===== src/rtl/dmem_arbiter.sv =====
// dmem_arbiter: round-robin arbiter sharing one data-memory slave port
// between NUM_MASTERS requesters, with routing for the single outstanding read.
// Optional build macro DMEM_ARB_PERF_EN adds per-master grant counters and
// a global stall counter (saturating, 32-bit).
module dmem_arbiter #(
   parameter int NUM_MASTERS = 2,
   parameter int WORD_WIDTH  = 32,
   parameter int ADDR_WIDTH  = WORD_WIDTH,
   parameter int DATA_WIDTH  = WORD_WIDTH
) (
   input  logic                                  clk,
   input  logic                                  rst,
   input  logic [NUM_MASTERS-1:0]                m_req_i,
   input  logic [NUM_MASTERS*ADDR_WIDTH-1:0]     m_addr_i,
   input  logic [NUM_MASTERS-1:0]                m_we_i,
   input  logic [NUM_MASTERS*(DATA_WIDTH/8)-1:0] m_be_i,
   input  logic [NUM_MASTERS*DATA_WIDTH-1:0]     m_wdata_i,
   output logic [NUM_MASTERS-1:0]                m_gnt_o,
   output logic [NUM_MASTERS-1:0]                m_rvalid_o,
   output logic [DATA_WIDTH-1:0]                 m_rdata_o,
   output logic                                  mem_req_o,
   output logic [ADDR_WIDTH-1:0]                 mem_addr_o,
   output logic                                  mem_we_o,
   output logic [DATA_WIDTH/8-1:0]               mem_be_o,
   output logic [DATA_WIDTH-1:0]                 mem_wdata_o,
   input  logic                                  mem_gnt_i,
   input  logic                                  mem_rvalid_i,
   input  logic [DATA_WIDTH-1:0]                 mem_rdata_i
`ifdef DMEM_ARB_PERF_EN
  ,output logic [NUM_MASTERS*32-1:0]             perf_grant_cnt_o
  ,output logic [31:0]                           perf_stall_cnt_o
`endif
);

   localparam int BE_W  = DATA_WIDTH/8;
   localparam int IDX_W = (NUM_MASTERS > 1) ? $clog2(NUM_MASTERS) : 1;

   typedef logic [IDX_W-1:0] idx_t;
   typedef logic [IDX_W:0]   cand_t;
   typedef enum logic {IDLE, WAIT_RD} state_e;

   state_e state_q, state_d;
   idx_t   rr_ptr_q, rr_ptr_d;
   idx_t   owner_q, owner_d;

   idx_t   sel;
   logic   found;
   cand_t  cand;
   cand_t  nxt;
   logic   arb_en;
   logic   grant;

   // Arbitration is open in IDLE and also in the cycle the pending read
   // returns, which gives zero-bubble read-after-read. Held closed in reset.
   assign arb_en = ~rst & ((state_q == IDLE) | mem_rvalid_i);
   assign grant  = mem_req_o & mem_gnt_i;

   // Rotating search: first requester at or above rr_ptr, wrapping.
   always_comb begin
      found = 1'b0;
      sel   = '0;
      cand  = '0;
      for (int k = 0; k < NUM_MASTERS; k++) begin
         cand = {1'b0, rr_ptr_q} + cand_t'(k);
         if (cand >= cand_t'(NUM_MASTERS)) cand = cand - cand_t'(NUM_MASTERS);
         if (!found && m_req_i[cand[IDX_W-1:0]]) begin
            found = 1'b1;
            sel   = cand[IDX_W-1:0];
         end
      end
   end

   // Memory-side mux and master-side grant/read-valid decode.
   always_comb begin
      mem_req_o   = arb_en & found;
      mem_addr_o  = '0;
      mem_we_o    = 1'b0;
      mem_be_o    = '0;
      mem_wdata_o = '0;
      m_gnt_o     = '0;
      m_rvalid_o  = '0;
      m_rdata_o   = rst ? '0 : mem_rdata_i;
      if (mem_req_o) begin
         mem_addr_o  = m_addr_i[sel*ADDR_WIDTH +: ADDR_WIDTH];
         mem_we_o    = m_we_i[sel];
         mem_be_o    = m_be_i[sel*BE_W +: BE_W];
         mem_wdata_o = m_wdata_i[sel*DATA_WIDTH +: DATA_WIDTH];
      end
      if (grant) m_gnt_o[sel] = 1'b1;
      // A returning read is only honoured when one is actually outstanding;
      // anything arriving in IDLE is spurious (e.g. from before a reset).
      if (!rst && state_q == WAIT_RD && mem_rvalid_i) m_rvalid_o[owner_q] = 1'b1;
   end

   // Next-state: pointer advance on grant, read ownership capture.
   always_comb begin
      state_d  = state_q;
      rr_ptr_d = rr_ptr_q;
      owner_d  = owner_q;
      nxt      = {1'b0, sel} + cand_t'(1);
      if (state_q == WAIT_RD && mem_rvalid_i) state_d = IDLE;
      if (grant) begin
         rr_ptr_d = (nxt == cand_t'(NUM_MASTERS)) ? '0 : nxt[IDX_W-1:0];
         if (!mem_we_o) begin
            owner_d = sel;
            state_d = WAIT_RD;
         end
      end
   end

   // State, pointer and owner registers.
   always_ff @(posedge clk or posedge rst) begin
      if (rst) begin
         state_q  <= IDLE;
         rr_ptr_q <= '0;
         owner_q  <= '0;
      end else begin
         state_q  <= state_d;
         rr_ptr_q <= rr_ptr_d;
         owner_q  <= owner_d;
      end
   end

`ifdef DMEM_ARB_PERF_EN
   logic [NUM_MASTERS-1:0][31:0] grant_cnt_q;
   logic [31:0]                  stall_cnt_q;

   // Saturating per-master grant counters and requester-stall counter.
   always_ff @(posedge clk or posedge rst) begin
      if (rst) begin
         grant_cnt_q <= '0;
         stall_cnt_q <= '0;
      end else begin
         for (int i = 0; i < NUM_MASTERS; i++) begin
            if (m_gnt_o[i] && grant_cnt_q[i] != 32'hFFFF_FFFF)
               grant_cnt_q[i] <= grant_cnt_q[i] + 32'd1;
         end
         if ((|m_req_i) && !(|m_gnt_o) && stall_cnt_q != 32'hFFFF_FFFF)
            stall_cnt_q <= stall_cnt_q + 32'd1;
      end
   end

   assign perf_grant_cnt_o = grant_cnt_q;
   assign perf_stall_cnt_o = stall_cnt_q;
`endif

endmodule


===== config.mk =====
export PLATFORM = ihp-sg13g2
export DESIGN_NAME = dmem_arbiter
export DESIGN_NICKNAME = d
export VERILOG_FILES = /design/src/rtl/dmem_arbiter.sv
export SDC_FILE = /design/constraint.sdc
export NUM_CORES = 1
export LEC_CHECK = 0
export BUFFER_PORTS_ARGS = -buffer_cell sg13g2_buf_4
export CORE_MARGIN = 17
export CORE_UTILIZATION = 31
export DETAILED_ROUTE_END_ITERATION = 8
export PLACE_DENSITY = 0.95
export SETUP_SLACK_MARGIN = 0.2
export SLEW_MARGIN = 25
export SYNTH_ARGS = -nofsm -noshare
export SYNTH_HDL_FRONTEND = slang
export SYNTH_SLANG_ARGS = --single-unit

===== constraint.sdc =====
create_clock -name clk -period 1.1 [get_ports clk]
set_input_delay 0 -clock clk [delete_from_list [all_inputs] [get_ports clk]]
set_output_delay 0 -clock clk [all_outputs]
set_load 0.01 [all_outputs]

==> results of run 1 <==
## through the flow
| step | area, um2 | setup WS, ps | hold WS (ps) | util |
|---|---|---|---|---|
| floorplan | 2566 | 290.5 | 72.54 | - |
| global placement | 6702 | 174.9 | 188.1 | 0.8543 |
| detailed placement | 6702 | 157.2 | 191.3 | 0.8543 |
## logic make-up after synthesis
family | Yosys count | share of synthesized area
compound gates | 74 | 0.2638
buf+inv | 33 | 0.1308
flops | 3 | 0.05729
mux | 1 | 0.007072
simple gates | 180 | 0.5410
==> results by group, run 1 <==
Yosys
  • Most frequent cell after synthesis: nand2_1
  • Post-Syn Area: between 2000 and 3000 um2
  • FF+latch count, synth: 3
  • Top-area cell type share of the netlist area: 0.3904
  • Gate Count Post-Synth: 291
  • Syn. warnings: 1
  • Synth cell count leaders: 138 x nand2_1, 70 x a21oi_1, 32 x nor2b_1, 15 x buf_2, 8 x buf_1
  • Largest area contributor in the netlist: nand2_1
  • Sequential-to-total area share from yosys stat: 0.05729
  • Synth area leaders: nand2_1 39%, a21oi_1 25%, nor2b_1 11%, dfrbpq_1 5.7%, buf_2 5.3%
  • Synth Area per Inst: 8.816 um2
  • Prevailing post-synth register cell: dfrbpq_1
  • Synth unique cells: 21
  • Syn nets: around 470

Clock tree
  • PostCTS Resize Cnt: between 200 and 250
  • Clock Path Buffers: 2
  • Sinks on Clock Net: 3
  • Num CTS Buffers: 3
  • H-tree depth: 1
  • Postcts setup bufs: 13
  • CTS Hold Bufs: 0
  • CTS root buf: buf_4

Floorplanning
  • IO Pins: 282
  • Die W: 125.0 um
  • Initial core utilization: 0.3270
  • Die height: around 120 um
  • Row count: 23

Run status
  • First error: [ERROR DPL-0038] Utilization greater than 100%, impossible to legalize
  • Status: did not finish
  • Failed at: 4_1_cts

Placed design
  • DP Cell Count: ~590
  • HPWL after detailed placement: between 10,000 and 15,000 um
  • Routability Congestion: between 0.6 and 0.7
  • Port Buffers: between 200 and 300
==> run 2, diff against run 1 <==
--- a/config.mk
+++ b/config.mk
@@ -7,10 +7,9 @@
 export LEC_CHECK = 0
 export BUFFER_PORTS_ARGS = -buffer_cell sg13g2_buf_4
 export CORE_MARGIN = 17
-export CORE_UTILIZATION = 31
+export CORE_UTILIZATION = 25
 export DETAILED_ROUTE_END_ITERATION = 8
-export PLACE_DENSITY = 0.95
-export SETUP_SLACK_MARGIN = 0.2
+export PLACE_DENSITY_LB_ADDON = 0.15
 export SLEW_MARGIN = 25
 export SYNTH_ARGS = -nofsm -noshare
 export SYNTH_HDL_FRONTEND = slang
==> run 2 against run 1 <==
The run now ends clean; synthesized cell count did not move; area after synthesis stayed put.
==> results by group, run 2 <==
Yosys
  • Synth area leaders: nand2_1 39%, a21oi_1 25%, nor2b_1 11%, dfrbpq_1 5.7%, buf_2 5.3%
  • Synth cell count leaders: 138 x nand2_1, 70 x a21oi_1, 32 x nor2b_1, 15 x buf_2, 8 x buf_1
  • Sequential-to-total area share from yosys stat: 0.05729 (unchanged)
  • Prevailing post-synth register cell: dfrbpq_1
  • Post-Syn Area: 2566 um2 (unchanged)
  • Top-area cell type share of the netlist area: 0.3904 (unchanged)
  • Synth Area per Inst: 8.816 um2 (unchanged)
  • FF+latch count, synth: 3 (unchanged)
  • Synth unique cells: 21 (unchanged)
  • Syn nets: 467 (unchanged)
  • Most frequent cell after synthesis: nand2_1
  • Syn. warnings: 1 (unchanged)
  • Gate Count Post-Synth: 291 (unchanged)
  • Largest area contributor in the netlist: nand2_1

Final layout
  • ANT cells: 0
  • Final std cells w/o fill: 597
  • Layout Utilization: 0.6967
  • Non-Filler Cell Area, Final: 6902 um2
  • Area added between synthesis and finish: 169.0%
  • Fillers: roughly 530
  • Share of cells above drive strength 1: 0.5360
  • Post-layout nets: slightly below 800
  • Most frequent cells in the layout: 294 x buf_4, 137 x nand2_1, 67 x a21oi_1
  • Commonest non-fill, non-tap cell in the layout: buf_4
  • Largest regs: owner_q (1), rr_ptr_q (1), state_q (1)

Route
  • Vias per Instance: 4.757
  • DRC marker count from the first detailed-route iteration: between 150 and 200
  • Metal3 wire len: between 7000 and 8000 um
  • WL per Instance: about 26 um
  • Max layer used: Metal4
  • Initial DRT Pass Iterations: 4
  • DRC Markers: 0
  • Routed Antenna Nets: 0
  • Metal4 routed WL: roughly 220 um
  • Metal2 WL: 8024 um
  • Routed WL: ~15,000 um
  • Vias post-DR: around 2,800

Worst setup path
  • R2r endpoint: state_q
  • FF-to-FF setup slack: 170 ps
  • Cells on worst reg2reg path: 6
  • Critical path type: flop to output pin
  • CP Capture Type: output pin
  • WP data required: around 1100 ps
  • CP startpoint kind: flop
  • Crit path max fanout: 6
  • Reg2reg start: rr_ptr_q
  • WP data arrival: about 1100 ps

Pwr
  • Leakage: around 270 nW
  • Peak VDD IR: a little under 3 mV
  • PD cells: 208.7 nW/um2
  • Power Total: roughly 1.4 mW

Placed design
  • DP Cell Count: 587 (+0.34%)
  • Pre-CTS WS: 79.58 ps (-77.62 ps)
  • Port Buffers: 281 (unchanged)
  • Routability Congestion: 0.6243 (-1.3%)
  • HPWL after detailed placement: 13,960 um (-6.2%)
  • Area after DPL: 6717 um2 (+0.22%)

Global route
  • Vias in the first global route: approximately 2,900
  • Global-route wire length before repair: approximately 21,000 um
  • Initial antenna violation count: 0
  • Total gr overflow: 0
  • Gr usage total: 0.1056
  • Largest net degree at the start of global routing: 9

Clock tree
  • CTS Hold Bufs: 0 (unchanged)
  • CTS tree: done
  • CTS root buf: buf_4
  • Num CTS Buffers: 3 (unchanged)
  • Clk Latency, worst-skew pair: roughly 160 ps
  • H-tree depth: 1 (unchanged)
  • Sinks on Clock Net: 3 (unchanged)
  • CTS clk-pin slew, worst paths: around 30 ps
  • Clock Path Buffers: 2 (unchanged)

STA
  • Slew @ Worst Pin: about 280 ps
  • Endpoints failing setup: 0
  • RSZ-0062 raised after global routing: true
  • Final Cycle Share: 0.9518
  • Slew HR: 0.8895
  • Setup_tns: 0 ps
  • Crit path time final: 1047 ps
  • Final Max Slew Viols: 0
  • Hold Fails Final Rpt: 0
  • Fin worst setup slack: 53.02 ps
  • Pins over their fanout limit: 0
  • Top achievable clock speed: roughly 0.96 GHz
  • Hold Slack: ~73 ps
  • Max Clock Skew: approximately 0.4 ps

Run status
  • Status: finished clean

Floorplanning
  • Die W: 135.3 um (+8.3%)
  • Core Footprint: between 9000 and 10,000 um2
  • Row count: 26 (+13%)
  • Initial core utilization: 0.2590 (-0.06804)
  • Die height: 135.3 um (+8.3%)
  • IO Pins: 282 (unchanged)
  • N_taps: 0
  • Die area: between 15,000 and 20,000 um2

Job
  • Max capacitance violation total: 0

Min path
  • Hold Crit Class: input port to async pin
[run 2: cell counts after synthesis]
No cell type changed its count.
[run 2: kinds of logic (layout without fill, tap and decap cells)]
family | after synthesis | count (layout) | synth area share
AND/OR/NAND/NOR | 180 | 180 | 0.5410
AO/OA/AOI/OAI | 74 | 74 | 0.2638
buffers and inverters | 33 | 339 | 0.1308
flip-flops | 3 | 3 | 0.05729
multiplexers | 1 | 1 | 0.007072
[run 2: layer usage]
layer   vias up  global-route usage
Metal1     1538                   -
Metal2     1264              0.2560
Metal3       38              0.1751
Metal4        0                   0
Metal5        -                   0
[run 2: worst max path at each step]
stage,start,cells after the start,to
2_1_floorplan,rr_ptr_q,6,rr_ptr_q
3_3_place_gp,rr_ptr_q,7,mem_addr_o[8]
3_5_place_dp,rr_ptr_q,8,mem_addr_o[6]
4_1_cts,rr_ptr_q,8,mem_addr_o[6]
5_1_grt,rr_ptr_q,7,mem_we_o
6_report,rr_ptr_q,7,mem_we_o
[run 2: repair_timing]
action / in CTS / in global routing
resized for setup: 6 / 20
setup buffers: 0 / 6
endpoints found under the setup margin: 53 / 65
pin swaps: 0 / 2
hold endpoints to repair: 0 / 0
[run 2: power breakdown]
| part | switching [mW] | total [mW] | internal (mW) |
|---|---|---|---|
| Combinational | 0.434 | 1.13 | 0.697 |
| Clock | 0.0436 | 0.145 | 0.102 |
| Sequential | 0.00364 | 0.165 | 0.161 |
| Total | 0.481 | 1.44 | 0.959 |
[run 2: cell type report]
cell class	count	area [um2]	share of cell area
clock inverters	1	5.443	0.0007886
flip-flops and latches	3	147.0	0.02129
clock buffers	3	43.55	0.006309
repair buffers	330	4567	0.6617
inverters	5	34.47	0.004995
multi-input cells	255	2105	0.3049
[run 2: critical path, stage by stage, from the launching register on]
cell	delay, ps
dfrbpq_1	180
inv_2	40
a21o_2	180
buf_1	90
buf_1	80
mux2_1	150
and2_1	90
buf_4	90
No activity file was read; power rests on OpenSTA's default activity.
==> run 3, diff against run 2 <==
==> constraint.sdc (replaced) <==
create_clock -name clk -period 1.1 [get_ports clk]
set_input_delay 0.11 -clock clk [delete_from_list [all_inputs] [get_ports clk]]
set_output_delay 0.11 -clock clk [all_outputs]
set_load 0.01 [all_outputs]
==> run 3 against run 2 <==
The flow now finishes with violations (setup timing); clock skew about the same; via count is 10% higher; register-to-register slack worse by 20 ps; highest routed layer is now Metal5; sequential power barely moved.
==> results by group, run 3 (synthesis results as in run 2) <==
Run status
  • Status: finished, violations left
  • Failing checks: setup timing

Route
  • DRC marker count from the first detailed-route iteration: 237 (+22%)
  • Routed Antenna Nets: 0 (unchanged)
  • DRC Markers: 0 (unchanged)
  • Routed WL: 19,330 um (+26%)
  • WL per Instance: 31.95 um (+25%)
  • Initial DRT Pass Iterations: 4 (unchanged)
  • Vias post-DR: 3,127 (+10%)
  • Vias per Instance: 5.169 (+8.6%)

Floorplanning
  • Die area: 18,310 um2 (unchanged)
  • N_taps: 0 (unchanged)
  • Initial core utilization: 0.2590 (unchanged)
  • Die W: 135.3 um (unchanged)
  • Row count: 26 (unchanged)
  • Core Footprint: 9907 um2 (unchanged)
  • Die height: 135.3 um (unchanged)
  • IO Pins: 282 (unchanged)

Final layout
  • Most frequent cells in the layout: 221 x buf_4, 88 x nand2_2, 88 x buf_8
  • Commonest non-fill, non-tap cell in the layout: buf_4
  • ANT cells: 0 (unchanged)
  • Largest regs: owner_q (1), rr_ptr_q (1), state_q (1)
  • Area added between synthesis and finish: 240.3%
  • Final std cells w/o fill: 605 (+1.3%)
  • Register area: 147.0 um2 (unchanged)
  • Multi-input logic area: 2783 um2 (+32%)
  • Fillers: 310 (-41%)
  • Share of cells above drive strength 1: 0.8050 (+0.2689)
  • Post-layout nets: 782 (+1.0%)

Global route
  • Initial antenna violation count: 0 (unchanged)
  • Total gr overflow: 0 (unchanged)
  • Gr usage total: 0.1092 (+0.003698)
  • Global-route wire length before repair: 21,840 um (+2.5%)
  • Largest net degree at the start of global routing: 9 (unchanged)
  • Vias in the first global route: 2,922 (+0.83%)

Clock tree
  • CTS clk-pin slew, worst paths: 30 ps (about the same)
  • Num CTS Buffers: 3 (unchanged)
  • Clk Latency, worst-skew pair: 160 ps (about the same)
  • Sinks on Clock Net: 3 (unchanged)
  • CTS tree: done
  • H-tree depth: 1 (unchanged)
  • CTS Hold Bufs: 0 (unchanged)
  • CTS root buf: buf_4
  • Clock Path Buffers: 2 (unchanged)

Worst setup path
  • WP data arrival: 1020 ps (-30 ps)
  • R2r endpoint: state_q
  • Crit path max fanout: 7 (+1)
  • CP Capture Type: output pin
  • Reg2reg start: rr_ptr_q
  • CP startpoint kind: flop
  • FF-to-FF setup slack: 150 ps (-20 ps)
  • Cells on worst reg2reg path: 6 (unchanged)
  • WP data required: 990 ps (-110 ps)
  • Critical path type: flop to output pin

STA
  • Pins over their fanout limit: 0 (unchanged)
  • Top achievable clock speed: 0.8847 GHz (-7.4%)
  • Slew HR: 0.9411 (+0.05159)
  • Max Clock Skew: 0.6427 ps (+0.2322 ps)
  • Hold Slack: 159.6 ps (+86.24 ps)
  • Setup_tns: -160.9 ps (-160.9 ps)
  • Crit path time final: 1130 ps (+83.28 ps)
  • RSZ-0062 raised after global routing: true
  • Hold Fails Final Rpt: 0 (unchanged)
  • Slew @ Worst Pin: 147.7 ps (-129.4 ps)
  • Final Max Slew Viols: 0 (unchanged)
  • Final Cycle Share: 1.028 (+0.07571)
  • Endpoints failing setup: 15 (+15)
  • Fin worst setup slack: -30.26 ps (-83.28 ps)

Pwr
  • Leakage: 226.8 nW (-15%)
  • PD cells: 231.3 nW/um2 (+11%)
  • Power Total: 2.019 mW (+40%)
  • Peak VDD IR: 2.847 mV (-4.0%)

Placed design
  • DP Cell Count: 591 (+0.68%)
  • Port Buffers: 281 (unchanged)
  • HPWL after detailed placement: 14,130 um (+1.3%)
  • Routability Congestion: 0.6030 (-3.4%)
  • Pre-CTS WS: 31.74 ps (-47.84 ps)

Min path
  • Hold Crit Class: input port to async pin

Job
  • Max capacitance violation total: 0 (unchanged)
==> run 3: cell types whose count changed in the layout (fill, tap and decap cells not counted), moves of 66 or more <==
cell     delta
buf_4      -73
nand2_1    -87
a21oi_2    +66
nand2_2    +87
buf_8      +86
a21oi_1    -66
==> run 3: cell type report <==
type / instances / area share
Clock buffer: 3 / 0.004988
Multi-Input combinational cell: 255 / 0.3188
Timing Repair Buffer: 338 / 0.6548
Inverter: 5 / 0.003948
Clock inverter: 1 / 0.0006234
Sequential cell: 3 / 0.01683
==> run 3: repair_timing <==
item | 4_1_cts | 5_1_grt
setup endpoints to repair | 68 | 69
pin swaps | 5 | 100
cloned | 0 | 0
setup buffers | 8 | 3
gates resized for setup | 66 | 232
==> run 3: critical path, stage by stage, from the launching register on <==
cell	delay, ps
dfrbpq_1	170
inv_2	50
a21o_2	170
buf_8	120
buf_8	90
nand2_1	80
a21oi_2	90
buf_8	90
==> run 3: how the worst max path moves through the flow <==
stage	from	to	slack, ps	cells past startpoint
4_1_cts	rr_ptr_q	mem_we_o	-20	6
3_3_place_gp	rr_ptr_q	mem_addr_o[7]	40	7
6_report	rr_ptr_q	mem_wdata_o[17]	-30	7
3_5_place_dp	rr_ptr_q	mem_addr_o[12]	30	7
2_1_floorplan	rr_ptr_q	rr_ptr_q	290	6
5_1_grt	rr_ptr_q	mem_wdata_o[15]	-60	7
==> run 3: power breakdown <==
part | switching [mW] | internal (mW)
Combinational | 0.657 | 1.05
Sequential | 0.00393 | 0.161
Clock | 0.0409 | 0.102
Total | 0.702 | 1.32
==> run 3: stage by stage <==
step,cell area (um2),utilization
3_5_place_dp,6733,0.6797
2_1_floorplan,2566,-
6_report,8731,0.8813
4_1_cts,7214,0.7282
5_1_grt,8731,0.8813
3_3_place_gp,6733,0.6797
==> run 3: per-layer routing <==
layer / vias up / track usage / routed length [um]
Metal5: - / 0 / 7
Metal4: 2 / 0.001541 / 703
Metal3: 98 / 0.1749 / 7920
Metal2: 1469 / 0.2717 / 10700
Metal1: 1558 / - / -
==> run 4, diff against run 3 <==
--- a/config.mk
+++ b/config.mk
@@ -7,7 +7,7 @@
 export LEC_CHECK = 0
 export BUFFER_PORTS_ARGS = -buffer_cell sg13g2_buf_4
 export CORE_MARGIN = 17
-export CORE_UTILIZATION = 25
+export CORE_UTILIZATION = 28
 export DETAILED_ROUTE_END_ITERATION = 8
 export PLACE_DENSITY_LB_ADDON = 0.15
 export SLEW_MARGIN = 25
==> constraint.sdc (replaced) <==
create_clock -name clk -period 0.9 [get_ports clk]
set_input_delay 0.09 -clock clk [delete_from_list [all_inputs] [get_ports clk]]
set_output_delay 0.09 -clock clk [all_outputs]
set_load 0.01 [all_outputs]
==> run 4 against run 3 <==
The run now fails in 5_1_grt; area after synthesis stayed put; synthesized cell count stayed put.
==> results by group, run 4 <==
Run status
  • Status: did not finish
  • First error: [ERROR DPL-0038] Utilization greater than 100%, impossible to legalize
  • Failed at: 5_1_grt

STA
  • Worst ep type: primary output
  • Post-GRT worst EP: mem_we_o

Clock tree
  • Sinks on Clock Net: 3 (unchanged)
  • CTS Hold Bufs: 0 (unchanged)
  • Num CTS Buffers: 3 (unchanged)
  • Clock Path Buffers: 2 (unchanged)
  • H-tree depth: 1 (unchanged)
  • CTS root buf: buf_4

Floorplanning
  • IO Pins: 282 (unchanged)
  • Die height: 129.7 um (-4.1%)
  • Initial core utilization: 0.2976 (+0.03858)
  • Die W: 129.7 um (-4.1%)
  • Row count: 24 (-7.7%)

Placed design
  • Port Buffers: 281 (unchanged)
  • HPWL after detailed placement: 14,530 um (+2.8%)
  • Routability Congestion: 0.6150 (+2.0%)

Yosys
  • Prevailing post-synth register cell: dfrbpq_1
  • FF+latch count, synth: 3 (unchanged)
  • Top-area cell type share of the netlist area: 0.3904 (unchanged)
  • Synth Area per Inst: 8.816 um2 (unchanged)
  • Most frequent cell after synthesis: nand2_1
  • Largest area contributor in the netlist: nand2_1
  • Synth cell count leaders: 138 x nand2_1, 70 x a21oi_1, 32 x nor2b_1, 15 x buf_2, 8 x buf_1
  • Post-Syn Area: 2566 um2 (unchanged)
  • Syn nets: 467 (unchanged)
  • Sequential-to-total area share from yosys stat: 0.05729 (unchanged)
  • Synth unique cells: 21 (unchanged)
  • Syn. warnings: 1 (unchanged)
  • Synth area leaders: nand2_1 39%, a21oi_1 25%, nor2b_1 11%, dfrbpq_1 5.7%, buf_2 5.3%
  • Gate Count Post-Synth: 291 (unchanged)

Global route
  • Largest net degree at the start of global routing: 9
[run 4: cell counts after synthesis]
Identical to the previous run, type by type.
[run 4: through the flow]
step | area [um2] | utilization | hold slack (ps) | worst slack, ps | cells
3_5_place_dp | 6946 | 0.8056 | 292.3 | -125.5 | 594
3_3_place_gp | 6946 | 0.8056 | 288.4 | -40.97 | 594
2_1_floorplan | 2566 | - | 226.3 | 90.55 | 291
4_1_cts | 7689 | 0.8918 | 163.3 | -175.7 | 605
[run 4: cell families after synthesis]
family | after synthesis | share of synthesized area
flops | 3 | 0.05729
compound gates | 74 | 0.2638
simple gates | 180 | 0.5410
mux | 1 | 0.007072
buf+inv | 33 | 0.1308
[run 4: repair_timing]
action                     in CTS
setup buffers                   7
setup endpoints to repair      71
resized for setup             105
pin swaps                      43
hold endpoints to repair        0
cloned                          0
